===== config.mk =====
export PLATFORM = ihp-sg13g2
export DESIGN_NAME = rx_decimator_flat
export DESIGN_NICKNAME = d
export VERILOG_FILES = /design/src/rtl/rx_decimator_pkg.sv /design/src/rtl/rx_decimator_if.sv /design/src/rtl/rx_decimator_cic2_dec.sv /design/src/rtl/rx_decimator.sv /design/src/flat_wrapper.sv
export SDC_FILE = /design/constraint.sdc
export NUM_CORES = 1
export LEC_CHECK = 0
export BUFFER_PORTS_ARGS = -buffer_cell sg13g2_buf_2
export CORE_ASPECT_RATIO = 0.75
export CORE_UTILIZATION = 63
export DETAILED_ROUTE_END_ITERATION = 10
export PLACE_DENSITY = 0.89
export SLEW_MARGIN = 20
export SYNTH_ARGS = -nofsm -noshare
export SYNTH_HDL_FRONTEND = slang
export SYNTH_SLANG_ARGS = --single-unit

===== constraint.sdc =====
create_clock -name rx_clk -period 10.5 [get_ports rx_clk]
set_input_delay 0.525 -clock rx_clk [delete_from_list [all_inputs] [get_ports rx_clk]]
set_output_delay 0.525 -clock rx_clk [all_outputs]
set_load 0.01 [all_outputs]

===== src/rtl/rx_decimator_pkg.sv =====
// rx_decimator_pkg
// Shared constants, the CONFIG register layout and saturation helpers for
// the receive decimator (rx_decimator top and its per-channel CIC slice).
//   RX_CONFIG_ADDR : serial address of the CONFIG register
//   CFG_*          : bit positions of the CONFIG fields
//   ADC_W/OUT_W/RATE_W/ACC_W : datapath widths
//   DC_W/DC_SHIFT  : DC tracker width and time constant (RX_DC_OFFSET_EN)
package rx_decimator_pkg;

    localparam int ADC_W    = 12;
    localparam int OUT_W    = 16;
    localparam int RATE_W   = 8;
    localparam int ACC_W    = ADC_W + 2 * RATE_W;
    localparam int SHIFT_W  = 4;
    localparam int DC_W     = 22;
    localparam int DC_SHIFT = 10;

    localparam logic [6:0] RX_CONFIG_ADDR = 7'd8;

    localparam int CFG_RATE_LSB  = 0;
    localparam int CFG_SHIFT_LSB = 8;
    localparam int CFG_EN_BIT    = 31;

    // Number of dumps discarded after a restart while the combs fill up.
    localparam logic [1:0] WARMUP_DUMPS = 2'd2;

    typedef struct packed {
        logic                enable;
        logic [SHIFT_W-1:0]  shift;
        logic [RATE_W-1:0]   decimRateM1;
    } cfg_t;

    // Clamp an accumulator-width value into the signed output range.
    function automatic logic signed [OUT_W-1:0] satOut(input logic signed [ACC_W-1:0] v);
        logic [ACC_W-OUT_W:0] upper;
        upper = v[ACC_W-1:OUT_W-1];
        if (upper == '0 || upper == '1)
            satOut = v[OUT_W-1:0];
        else if (v[ACC_W-1])
            satOut = {1'b1, {(OUT_W-1){1'b0}}};
        else
            satOut = {1'b0, {(OUT_W-1){1'b1}}};
    endfunction

    // Clamp a one-bit-wider difference back into the ADC sample range.
    function automatic logic signed [ADC_W-1:0] satAdc(input logic [ADC_W:0] v);
        if (v[ADC_W] == v[ADC_W-1])
            satAdc = v[ADC_W-1:0];
        else if (v[ADC_W])
            satAdc = {1'b1, {(ADC_W-1){1'b0}}};
        else
            satAdc = {1'b0, {(ADC_W-1){1'b1}}};
    endfunction

endpackage


===== src/rtl/rx_decimator_if.sv =====
// rx_decimator_if
// Bundles the register bus, ADC pins and decimated outputs of rx_decimator.
//   reset_regs, serial_strobe, serial_addr[6:0], serial_data[31:0] : config bus
//   rx_a_a, rx_a_b [11:0]  : ADC I/Q samples
//   ch_0, ch_1 [15:0]      : decimated I/Q
//   rxstrobe               : one-cycle valid for ch_0/ch_1
//   debug_bus [15:0]       : {rxstrobe, enable, warmup, 4'b0, count}
// master modport = driver of pins/bus (host side), slave modport = decimator.
interface rx_decimator_if;
    import rx_decimator_pkg::*;

    logic                    reset_regs;
    logic                    serial_strobe;
    logic [6:0]              serial_addr;
    logic [31:0]             serial_data;
    logic signed [ADC_W-1:0] rx_a_a;
    logic signed [ADC_W-1:0] rx_a_b;
    logic signed [OUT_W-1:0] ch_0;
    logic signed [OUT_W-1:0] ch_1;
    logic                    rxstrobe;
    logic [15:0]             debug_bus;

    modport master (
        output reset_regs, serial_strobe, serial_addr, serial_data, rx_a_a, rx_a_b,
        input  ch_0, ch_1, rxstrobe, debug_bus
    );

    modport slave (
        input  reset_regs, serial_strobe, serial_addr, serial_data, rx_a_a, rx_a_b,
        output ch_0, ch_1, rxstrobe, debug_bus
    );

endinterface


===== src/rtl/rx_decimator_cic2_dec.sv =====
// rx_decimator_cic2_dec
// One channel of the decimator: input register, optional DC tracker,
// two integrators, two combs evaluated on dump, then shift and saturate.
//   rx_clk, reset : clock and asynchronous active-high reset
//   i_restart     : clears all channel state (config write / reset_regs)
//   i_enable      : datapath advances only while high
//   i_dump        : decimation instant, latches the comb result
//   i_shift       : arithmetic right shift applied before saturation
//   i_adc         : raw ADC sample
//   o_sample      : saturated output of the most recent dump
// Optional feature macro: RX_DC_OFFSET_EN (DC removal ahead of the CIC).
module rx_decimator_cic2_dec
    import rx_decimator_pkg::*;
(
    input  logic                      rx_clk,
    input  logic                      reset,
    input  logic                      i_restart,
    input  logic                      i_enable,
    input  logic                      i_dump,
    input  logic [SHIFT_W-1:0]        i_shift,
    input  logic signed [ADC_W-1:0]   i_adc,
    output logic signed [OUT_W-1:0]   o_sample
);

    logic signed [ADC_W-1:0] r_x;
    logic signed [ACC_W-1:0] r_int1;
    logic signed [ACC_W-1:0] r_int2;
    logic signed [ACC_W-1:0] r_d1;
    logic signed [ACC_W-1:0] r_d2;
    logic signed [ACC_W-1:0] r_c2;
    logic signed [ADC_W-1:0] w_src;
    logic signed [ACC_W-1:0] w_cicIn;
    logic signed [ACC_W-1:0] w_c1;
    logic signed [ACC_W-1:0] w_c2;
    logic signed [ACC_W-1:0] w_shifted;

`ifdef RX_DC_OFFSET_EN
    logic signed [DC_W-1:0]  r_dc;
    logic signed [ADC_W-1:0] r_xClean;
    logic signed [DC_W-1:0]  w_dcEst;
    logic [ADC_W:0]          w_diff;

    // The tracker is a leaky accumulator whose steady state is 2^DC_SHIFT
    // times the input mean, so dc >>> DC_SHIFT is the offset estimate.
    assign w_dcEst = r_dc >>> DC_SHIFT;
    assign w_diff  = {r_x[ADC_W-1], r_x} - {w_dcEst[ADC_W-1], w_dcEst[ADC_W-1:0]};

    // DC tracker and the corrected sample; the corrected sample is
    // registered, which costs one extra cycle of latency.
    always_ff @(posedge rx_clk or posedge reset) begin
        if (reset) begin
            r_dc     <= '0;
            r_xClean <= '0;
        end else if (i_restart) begin
            r_dc     <= '0;
            r_xClean <= '0;
        end else if (i_enable) begin
            r_dc     <= r_dc + {{(DC_W-ADC_W){r_x[ADC_W-1]}}, r_x} - w_dcEst;
            r_xClean <= satAdc(w_diff);
        end
    end

    assign w_src = r_xClean;
`else
    assign w_src = r_x;
`endif

    assign w_cicIn = {{(ACC_W-ADC_W){w_src[ADC_W-1]}}, w_src};

    // Comb stage is combinational off int2 and only committed on dump.
    // All arithmetic is modulo 2^ACC_W; the final comb output is exact
    // because ACC_W covers the full R^2 gain.
    assign w_c1 = r_int2 - r_d1;
    assign w_c2 = w_c1 - r_d2;

    // Input register, integrators and comb delay lines.
    always_ff @(posedge rx_clk or posedge reset) begin
        if (reset) begin
            r_x    <= '0;
            r_int1 <= '0;
            r_int2 <= '0;
            r_d1   <= '0;
            r_d2   <= '0;
            r_c2   <= '0;
        end else if (i_restart) begin
            r_x    <= '0;
            r_int1 <= '0;
            r_int2 <= '0;
            r_d1   <= '0;
            r_d2   <= '0;
            r_c2   <= '0;
        end else if (i_enable) begin
            r_x    <= i_adc;
            r_int1 <= r_int1 + w_cicIn;
            r_int2 <= r_int2 + r_int1;
            if (i_dump) begin
                r_d1 <= r_int2;
                r_d2 <= w_c1;
                r_c2 <= w_c2;
            end
        end
    end

    assign w_shifted = r_c2 >>> i_shift;
    assign o_sample  = satOut(w_shifted);

endmodule


===== src/rtl/rx_decimator.sv =====
// rx_decimator
// Receive front end: registers the I/Q ADC streams, decimates each by
// R = decim_rate_m1 + 1 with a 2nd-order CIC, scales, saturates to 16 bits
// and presents ch_0/ch_1 with a one-cycle rxstrobe.
//   rx_clk : sample clock, all logic on the rising edge
//   reset  : asynchronous active-high, clears all state
//   bus    : rx_decimator_if.slave (register bus, ADC pins, outputs)
// CONFIG register at REG_BASE: [7:0] decim_rate_m1, [11:8] shift, [31] enable.
// Optional feature macro: RX_DC_OFFSET_EN (enables DC removal in each channel).
module rx_decimator
    import rx_decimator_pkg::*;
#(
    parameter logic [6:0] REG_BASE = RX_CONFIG_ADDR
) (
    input  logic             rx_clk,
    input  logic             reset,
    rx_decimator_if.slave    bus
);

    cfg_t                    r_cfg;
    logic [RATE_W-1:0]       r_count;
    logic [1:0]              r_warmup;
    logic                    r_pending;
    logic                    r_rxstrobe;
    logic signed [OUT_W-1:0] r_ch0;
    logic signed [OUT_W-1:0] r_ch1;
    logic signed [OUT_W-1:0] w_ch0;
    logic signed [OUT_W-1:0] w_ch1;
    logic                    w_cfgWrite;
    logic                    w_restart;
    logic                    w_dump;
    logic [RATE_W-1:0]       w_reloadM1;
    logic                    w_unusedData;

    assign w_cfgWrite   = bus.serial_strobe && (bus.serial_addr == REG_BASE);
    assign w_restart    = bus.reset_regs || w_cfgWrite;
    assign w_dump       = r_cfg.enable && (r_count == '0);
    assign w_reloadM1   = bus.reset_regs ? '0 : bus.serial_data[CFG_RATE_LSB +: RATE_W];
    assign w_unusedData = ^bus.serial_data[CFG_EN_BIT-1:CFG_SHIFT_LSB+SHIFT_W];

    // CONFIG register; reset_regs outranks a simultaneous bus write.
    always_ff @(posedge rx_clk or posedge reset) begin
        if (reset) begin
            r_cfg <= '0;
        end else if (bus.reset_regs) begin
            r_cfg <= '0;
        end else if (w_cfgWrite) begin
            r_cfg.enable      <= bus.serial_data[CFG_EN_BIT];
            r_cfg.shift       <= bus.serial_data[CFG_SHIFT_LSB +: SHIFT_W];
            r_cfg.decimRateM1 <= bus.serial_data[CFG_RATE_LSB +: RATE_W];
        end
    end

    // Decimation counter, warmup and strobe generation. A restart wins over
    // a coincident dump or pending strobe so no value from the old rate can
    // leak out. The dump is flagged in r_pending and the output is taken one
    // cycle later, once the comb result has been registered in the channels.
    always_ff @(posedge rx_clk or posedge reset) begin
        if (reset) begin
            r_count    <= '0;
            r_warmup   <= '0;
            r_pending  <= 1'b0;
            r_rxstrobe <= 1'b0;
            r_ch0      <= '0;
            r_ch1      <= '0;
        end else begin
            r_rxstrobe <= 1'b0;
            if (w_restart) begin
                r_count   <= w_reloadM1;
                r_warmup  <= WARMUP_DUMPS;
                r_pending <= 1'b0;
            end else if (r_cfg.enable) begin
                r_count   <= w_dump ? r_cfg.decimRateM1 : r_count - RATE_W'(1);
                r_pending <= w_dump;
                if (r_pending) begin
                    if (r_warmup == '0) begin
                        r_ch0      <= w_ch0;
                        r_ch1      <= w_ch1;
                        r_rxstrobe <= 1'b1;
                    end else begin
                        r_warmup <= r_warmup - 2'd1;
                    end
                end
            end
        end
    end

    rx_decimator_cic2_dec u_cicI (
        .rx_clk    (rx_clk),
        .reset     (reset),
        .i_restart (w_restart),
        .i_enable  (r_cfg.enable),
        .i_dump    (w_dump),
        .i_shift   (r_cfg.shift),
        .i_adc     (bus.rx_a_a),
        .o_sample  (w_ch0)
    );

    rx_decimator_cic2_dec u_cicQ (
        .rx_clk    (rx_clk),
        .reset     (reset),
        .i_restart (w_restart),
        .i_enable  (r_cfg.enable),
        .i_dump    (w_dump),
        .i_shift   (r_cfg.shift),
        .i_adc     (bus.rx_a_b),
        .o_sample  (w_ch1)
    );

    assign bus.ch_0      = r_ch0;
    assign bus.ch_1      = r_ch1;
    assign bus.rxstrobe  = r_rxstrobe;
    assign bus.debug_bus = {r_rxstrobe, r_cfg.enable, r_warmup, 4'b0000, r_count};

endmodule


===== src/flat_wrapper.sv =====
// flat-port wrapper written by rule: the top's interface ports become plain ports
module rx_decimator_flat import rx_decimator_pkg::*;
#(
    parameter logic [6:0] REG_BASE = RX_CONFIG_ADDR
)
  (rx_clk, reset, bus_reset_regs, bus_serial_strobe, bus_serial_addr, bus_serial_data, bus_rx_a_a, bus_rx_a_b, bus_ch_0, bus_ch_1, bus_rxstrobe, bus_debug_bus);
  rx_decimator_if bus_i ();
  input  logic rx_clk;
  input  logic reset;
  input wire logic [$bits(bus_i.reset_regs)-1:0] bus_reset_regs;
  input wire logic [$bits(bus_i.serial_strobe)-1:0] bus_serial_strobe;
  input wire logic [$bits(bus_i.serial_addr)-1:0] bus_serial_addr;
  input wire logic [$bits(bus_i.serial_data)-1:0] bus_serial_data;
  input wire logic [$bits(bus_i.rx_a_a)-1:0] bus_rx_a_a;
  input wire logic [$bits(bus_i.rx_a_b)-1:0] bus_rx_a_b;
  output wire logic [$bits(bus_i.ch_0)-1:0] bus_ch_0;
  output wire logic [$bits(bus_i.ch_1)-1:0] bus_ch_1;
  output wire logic [$bits(bus_i.rxstrobe)-1:0] bus_rxstrobe;
  output wire logic [$bits(bus_i.debug_bus)-1:0] bus_debug_bus;
  assign bus_i.reset_regs = bus_reset_regs;
  assign bus_i.serial_strobe = bus_serial_strobe;
  assign bus_i.serial_addr = bus_serial_addr;
  assign bus_i.serial_data = bus_serial_data;
  assign bus_i.rx_a_a = bus_rx_a_a;
  assign bus_i.rx_a_b = bus_rx_a_b;
  assign bus_ch_0 = bus_i.ch_0;
  assign bus_ch_1 = bus_i.ch_1;
  assign bus_rxstrobe = bus_i.rxstrobe;
  assign bus_debug_bus = bus_i.debug_bus;
  rx_decimator #(.REG_BASE(REG_BASE)) u_core (.rx_clk(rx_clk), .reset(reset), .bus(bus_i));
endmodule

==> results of run 1 <==
[per-stage QoR]
step,util,hold WS [ns]
2_1_floorplan,-,0.270
3_5_place_dp,0.628,0.276
5_1_grt,0.662,0.297
3_3_place_gp,0.628,0.275
4_1_cts,0.662,0.284
6_report,0.662,0.280
[cells by family after synthesis]
| logic type | count (synthesis) | synth area share |
|---|---|---|
| and+or+nand+nor | 1276 | 0.224 |
| AOI/OAI and AO/OA | 755 | 0.154 |
| buffers and inverters | 676 | 0.104 |
| DFF | 361 | 0.359 |
| xor gates and xnor gates | 335 | 0.0988 |
| muxes | 161 | 0.0598 |
| other | 1 | 0.000147 |
[critical path, stage by stage (launching register included)]
cell	delay [ns]
dfrbpq_1	0.28
nor2b_2	0.12
a221oi_1	0.33
or3_1	0.21
nand3_1	0.19
a221oi_1	0.45
o21ai_1	0.20
a21oi_1	0.16
nor3_1	0.07
a221oi_1	0.29
a221oi_1	0.18
nor4_2	0.26
a221oi_1	0.18
o21ai_1	0.15
a21o_1	0.17
a21oi_1	0.10
and3_1	0.10
o21ai_1	0.23
nand3_1	0.13
a21o_1	0.17
mux2_1	0.14
o21ai_1	0.09
[layout by cell type (no fill, tap or decap), types with 3 or more instances in the layout]
master,count
nand2_1,333
buf_2,92
nor4_1,33
nor3_2,5
a21o_1,50
nand3b_1,35
a221oi_1,47
a21oi_1,228
nor2b_2,3
buf_1,253
or2_1,43
inv_1,249
buf_16,58
and4_1,8
a22oi_1,151
or3_1,14
nand4_1,38
mux2_1,159
nor3_1,67
nor2_1,321
dfrbpq_1,361
tielo,4
xor2_1,94
and2_1,87
a21oi_2,5
xnor2_1,241
nor2b_1,75
nor4_2,3
and3_1,29
o21ai_1,272
or4_1,13
nand2b_1,80
nand3_1,83
[metal layers]
layer   share of wire  vias to the layer above  global-route usage
Metal1              -                    12000                   -
Metal2           0.48                    10400               0.250
Metal3           0.49                      570               0.201
Metal4          0.030                        6            0.000853
Metal5         0.0026                        -             0.00101
[synth_stat cells (all sizes together), types with 78 or more instances]
cell and n:
nor2 321, xor2 94, and2 87, mux2 160
xnor2 241, nor2b 78, dfrbpq 361, inv 249
a22oi 151, o21ai 272, a21oi 233, nand2b 81
nand2 335, buf 427, nand3 83
[path summary, 6_finish.rpt]
check	slack, ns	to
setup / recovery	6.18	u_core.u_cicI.r_c2[27]$_DFFE_PP0P_
hold / removal	0.28	u_core.bus.ch_0[11]$_DFFE_PP0P_
setup reg to reg	6.18	u_core.u_cicI.r_c2[27]$_DFFE_PP0P_
hold reg to reg	0.28	u_core.bus.ch_0[11]$_DFFE_PP0P_
max in group asynchronous	8.27	u_core.u_cicI.r_c2[15]$_DFFE_PP0P_
min in group asynchronous	0.81	u_core.u_cicQ.r_int1[0]$_DFFE_PP0P_
[layout make-up]
cell class | instances | area (sq um)
clock buffers | 58 | 2630
clock inverters | 1 | 5.44
repair buffers | 345 | 2670
flip-flops and latches | 361 | 17700
multi-input cells | 2527 | 26400
fillers | 3648 | 25900
tie cells | 4 | 29.0
inverters | 249 | 1360
[where the power goes]
part	switching, mW	internal [mW]
Clock	0.413	0.803
Combinational	0.0474	0.0193
Sequential	0.00391	1.87
[registers in the layout, summed over array words and instances, names as in the netlist, 2 cells and up]
name,flops
u_core.u_cicI.r_c2,28
u_core.u_cicQ.r_int2,28
u_core.bus.ch_0,16
u_core.r_cfg,12
u_core.u_cicQ.r_int1,28
u_core.u_cicI.r_d1,28
u_core.u_cicQ.r_c2,28
u_core.u_cicQ.r_d1,28
u_core.r_count,8
u_core.u_cicI.r_x,12
u_core.u_cicQ.r_x,12
u_core.u_cicQ.r_d2,28
u_core.u_cicI.r_int1,28
u_core.r_warmup,2
u_core.u_cicI.r_d2,28
u_core.bus.ch_1,16
u_core.u_cicI.r_int2,28
==> flow_metrics.tcl, run 1 <==
set metrics [dict create \
    run_status "completed" \
    clk_latency_ns 0.28 \
    grt_setup_unrepaired "no" \
    die_y_um 277 \
    worst_pin_slew_ns 0.788 \
    dieArea_sq_um 99100 \
    synth_cells 3565 \
    drv_cap 0 \
    grt_antenna_before_repair 0 \
    drcViolationCount 0 \
    dpl-instance-area_sq_um 48200 \
    core_area_sq_um 76700 \
    synthFlopType "dfrbpq_1" \
    period_share 0.412 \
    dr_total_vias 23000 \
    hold_depth 2 \
    clock_sinks 361 \
    critical_path_arrival_ns 4.47 \
    antenna_cells 0 \
    worstReg2RegStart "u_core.u_cicI.r_int2[0]$_DFFE_PP0P_" \
    wl_metal4_um 2560 \
    yosys_warnings 1 \
    drt_wl_total_um 86600 \
    globalRouteTotalUtil 0.112 \
    crit_fanout 8 \
    wl_metal2_um 41400 \
    drt-initial-drc-count 1322 \
    cts_setup_buffers 0 \
    dp.cells 3486 \
    end_kind "register" \
    grt_max_degree 9 \
    startpoint_type "register" \
    pre_cts_ws_ns 6.29 \
    ctsHoldBuffers 0 \
    postRouteAntennaNets 0 \
    fin_cells 3545 \
    syn2layout_area_growth_pct 3.24 \
    cts_resized 0 \
    maxSlewHeadroom 0.686 \
    gp_congestion 0.513 \
    grt_pass1_wl_um 140000 \
    yosysUniqueCellTypes 43 \
    synthesis.area_sq_um 49200 \
    route.detailed.vias_per_inst 6.48 \
    start_util 0.642 \
    grt_pass1_vias 22700 \
    fmax_mhz 231 \
    final_nets 3610 \
    crit_start "u_core.u_cicI.r_int2[0]$_DFFE_PP0P_" \
    cts.path.max_buffers 3 \
    cp.required_ns 10.65 \
    portBuffers 92 \
    grt_overflow 0 \
    total_leakage_power_nw 1930 \
    avgSynthCellArea_sq_um 13.8 \
    timing.final.ws_setup_ns 6.18 \
    ys_ff_latch 361 \
    synth_top_area_cell "dfrbpq_1" \
    first_pass_iters 7 \
    r2r_cells 21 \
    fin_skew_ns 0.00882 \
    std_cell_rows 63 \
    hold_start "u_core.bus.ch_0[11]$_DFFE_PP0P_" \
    die_width_um 358 \
    finalSetupViolCount 0 \
    cts_root_buf "buf_16" \
    finalCriticalPeriod_ns 4.32 \
    peakVddDrop_mv 1.99 \
    dr_wl_metal3_um 42400 \
    p_per_area_nw_per_um2 62.1 \
    cts_tree "built" \
    wl_per_cell_um 24.4 \
    hold_violations 0 \
    yosysSeqAreaShare 0.359 \
    layout-drive-gt1-share 0.0496 \
    synth_area_leaders "dfrbpq_1, xnor2_1, mux2_1" \
    slew_violations 0 \
    fanout_violations 0 \
    hpwl_um 66100 \
    cts_buffers 55 \
    cts_max_level 3 \
    min-delay-path-class "reg -> reg" \
    synth_top_area_share 0.359 \
    setup_tns_ns 0 \
    fin_area_sq_um 50800 \
    pin_count 116 \
    tapCellCount 0 \
    total_power_mw 3.16 \
    path_clk_slew_ns 0.02 \
    crit_type "reg -> reg" \
]
(Power assumes the default switching activity.)
==> run 2: changes to the inputs <==
--- a/config.mk
+++ b/config.mk
@@ -5,6 +5,7 @@
 export SDC_FILE = /design/constraint.sdc
 export NUM_CORES = 1
 export LEC_CHECK = 0
+export ABC_AREA = 1
 export BUFFER_PORTS_ARGS = -buffer_cell sg13g2_buf_2
 export CORE_ASPECT_RATIO = 0.75
 export CORE_UTILIZATION = 63
==> constraint.sdc (replaced) <==
create_clock -name rx_clk -period 4.1 [get_ports rx_clk]
set_input_delay 0.205 -clock rx_clk [delete_from_list [all_inputs] [get_ports rx_clk]]
set_output_delay 0.205 -clock rx_clk [all_outputs]
set_load 0.01 [all_outputs]
==> flow_metrics.tcl, run 2 <==
set metrics [dict create \
    wl_per_cell_um 21.3 \
    first_pass_iters 5 \
    hold_violations 0 \
    min-delay-path-class "in -> reg" \
    dieArea_sq_um 92900 \
    synth_top_area_share 0.387 \
    dpl-instance-area_sq_um 46300 \
    maxSlewHeadroom 0.816 \
    crit_start "u_core.u_cicQ.r_int2[1]$_DFFE_PP0P_" \
    cts_tree "built" \
    cpLargestDelayFamily "simple AND/OR/NAND/NOR gates" \
    dr_wl_metal3_um 34600 \
    cts_root_buf "buf_16" \
    cts_resized 0 \
    synthesis.area_sq_um 45700 \
    hpwl_um 63400 \
    drv_cap 0 \
    core_area_sq_um 71600 \
    p_int_mw 6.83 \
    globalRouteTotalUtil 0.114 \
    pin_count 116 \
    start_util 0.639 \
    crit_cells 35 \
    cts.path.max_buffers 3 \
    fin_util 0.683 \
    total_power_mw 8.02 \
    yosysSeqAreaShare 0.387 \
    yosysUniqueCellTypes 37 \
    synth_common_cells "nand2_1, o21ai_1, inv_1" \
    timing.final.ws_setup_ns 0.615 \
    reg2reg_slack_ns 0.62 \
    die_y_um 268 \
    reg2reg_to "u_core.u_cicQ.r_c2[27]$_DFFE_PP0P_" \
    p_comb_frac 0.020 \
    path_clk_slew_ns 0.03 \
    yosys_warnings 1 \
    layout_commonest_cell "nand2_1" \
    cp_slowest_stage_delay_ns 0.26 \
    finalSetupViolCount 0 \
    route.detailed.vias_per_inst 6.13 \
    dp.cells 3816 \
    p_per_area_nw_per_um2 164 \
    gp_congestion 0.471 \
    peakVddDrop_mv 7.11 \
    crit_path_end "u_core.u_cicQ.r_c2[27]$_DFFE_PP0P_" \
    layout-drive-gt1-share 0.0681 \
    drcViolationCount 0 \
    cts_buffers 55 \
    avgSynthCellArea_sq_um 12.3 \
    syn2layout_area_growth_pct 6.98 \
    crit_fanout 5 \
    postRouteAntennaNets 0 \
    slowest_stage "dfrbpq_1" \
    wl_metal2_um 44200 \
    std_cell_rows 61 \
    r2r_cells 35 \
    grt_overflow 0 \
    grt_setup_unrepaired "no" \
    cts_max_level 3 \
    cts_setup_buffers 0 \
    seqPwrFrac 0.591 \
    clk_latency_ns 0.28 \
    synth_top_area_cell "dfrbpq_1" \
    tapCellCount 0 \
    crit_type "reg -> reg" \
    clock_sinks 361 \
    dr_total_vias 23800 \
    whs_ns 0.0931 \
    switching_share 0.148 \
    pwr-share-clk 0.389 \
    ys_ff_latch 361 \
    period_share 0.850 \
    ctsHoldBuffers 0 \
    drt-initial-drc-count 1492 \
    portBuffers 92 \
    worstReg2RegStart "u_core.u_cicQ.r_int2[1]$_DFFE_PP0P_" \
    synth_cells 3721 \
    grt_pass1_vias 23000 \
    grt_antenna_before_repair 0 \
    synth.most_common_cell "nand2_1" \
    path_buf_inv 1 \
    grt_pass1_wl_um 136000 \
    final_cell_mix "nand2_1, o21ai_1, inv_1" \
    slew_violations 0 \
    setup_tns_ns 0 \
    startpoint_type "register" \
    fin_area_sq_um 48900 \
    fanout_violations 0 \
    cp.required_ns 4.25 \
    synth_area_leaders "dfrbpq_1, nand2_1, o21ai_1" \
    fin_skew_ns 0.00726 \
    synthFlopType "dfrbpq_1" \
    pre_cts_ws_ns 0.656 \
    antenna_cells 0 \
    grt_max_degree 9 \
    finalCriticalPeriod_ns 3.48 \
    netSwitchingPower_mw 1.18 \
    die_width_um 346 \
    fmax_mhz 287 \
    wl_metal4_um 3690 \
    total_leakage_power_nw 1690 \
    end_kind "register" \
    fin_cells 3875 \
    cpMostUsedCell "nand2_2" \
    critical_path_arrival_ns 3.64 \
    drt_wl_total_um 82600 \
    run_status "completed" \
    worst_pin_slew_ns 0.461 \
    final_nets 3940 \
]
## run 2: cell types whose count changed after synthesis, sizes merged, moves of 53 or more
cell / change
nand2: +536
o21ai: +290
inv: +248
buf: -190
xnor2: -182
mux2: -151
nand3: +108
a22oi: -98
and2: -64
nor3: -53
## run 2: worst min-delay path by stage
stage	startpoint	endpoint	cells past startpoint
after floorplan	u_core.u_cicI.r_d2[0]$_DFFE_PP0P_	u_core.u_cicI.r_d2[0]$_DFFE_PP0P_	2
after global placement	u_core.bus.ch_1[15]$_DFFE_PP0P_	u_core.bus.ch_1[15]$_DFFE_PP0P_	2
after detailed placement	u_core.bus.ch_1[15]$_DFFE_PP0P_	u_core.bus.ch_1[15]$_DFFE_PP0P_	2
after CTS	bus_rx_a_a[8]	u_core.u_cicI.r_x[8]$_DFFE_PP0P_	3
after global routing	bus_rx_a_a[8]	u_core.u_cicI.r_x[8]$_DFFE_PP0P_	3
final	bus_rx_a_a[8]	u_core.u_cicI.r_x[8]$_DFFE_PP0P_	3
## run 2: tightest hold or removal path, delay by kind of cell
kind | cells | cell delay, ns
buffers and inverters | 1 | 0.06
AOI/OAI and AO/OA | 1 | 0.04
and+or+nand+nor | 1 | 0.03
## run 2: cells by family after synthesis
kind of cell	count (synthesis)	synth area share
AND/OR/NAND/NOR	1644	0.293
AO/OA/AOI/OAI	865	0.178
buffers and inverters	735	0.105
flip-flops	361	0.387
XOR/XNOR	106	0.0336
multiplexers	9	0.00357
other	1	0.000159
## run 2: cell type report
cell class	instances	area, sq um
Clock buffer	58	2630
Clock inverter	1	5.44
Fill cell	3567	22700
Inverter	497	2770
Multi-Input combinational cell	2624	23200
Sequential cell	361	17700
Tie cell	4	29.0
Timing Repair Buffer	330	2570
## run 2: power groups by stage
stage	clock network (mW)	registers [mW]	logic, mW
floorplan	0	4.81	0.0847
global placement	0	4.78	0.155
detailed placement	0	4.78	0.158
CTS	3.13	4.74	0.159
global route	3.25	4.74	0.176
finish	3.12	4.74	0.158
## run 2: routing by layer
metal | up-vias | part of all wire | GRT usage
Metal1 | 12500 | - | -
Metal2 | 10700 | 0.54 | 0.295
Metal3 | 613 | 0.42 | 0.173
Metal4 | 0 | 0.045 | 0.000411
Metal5 | - | 0 | 0
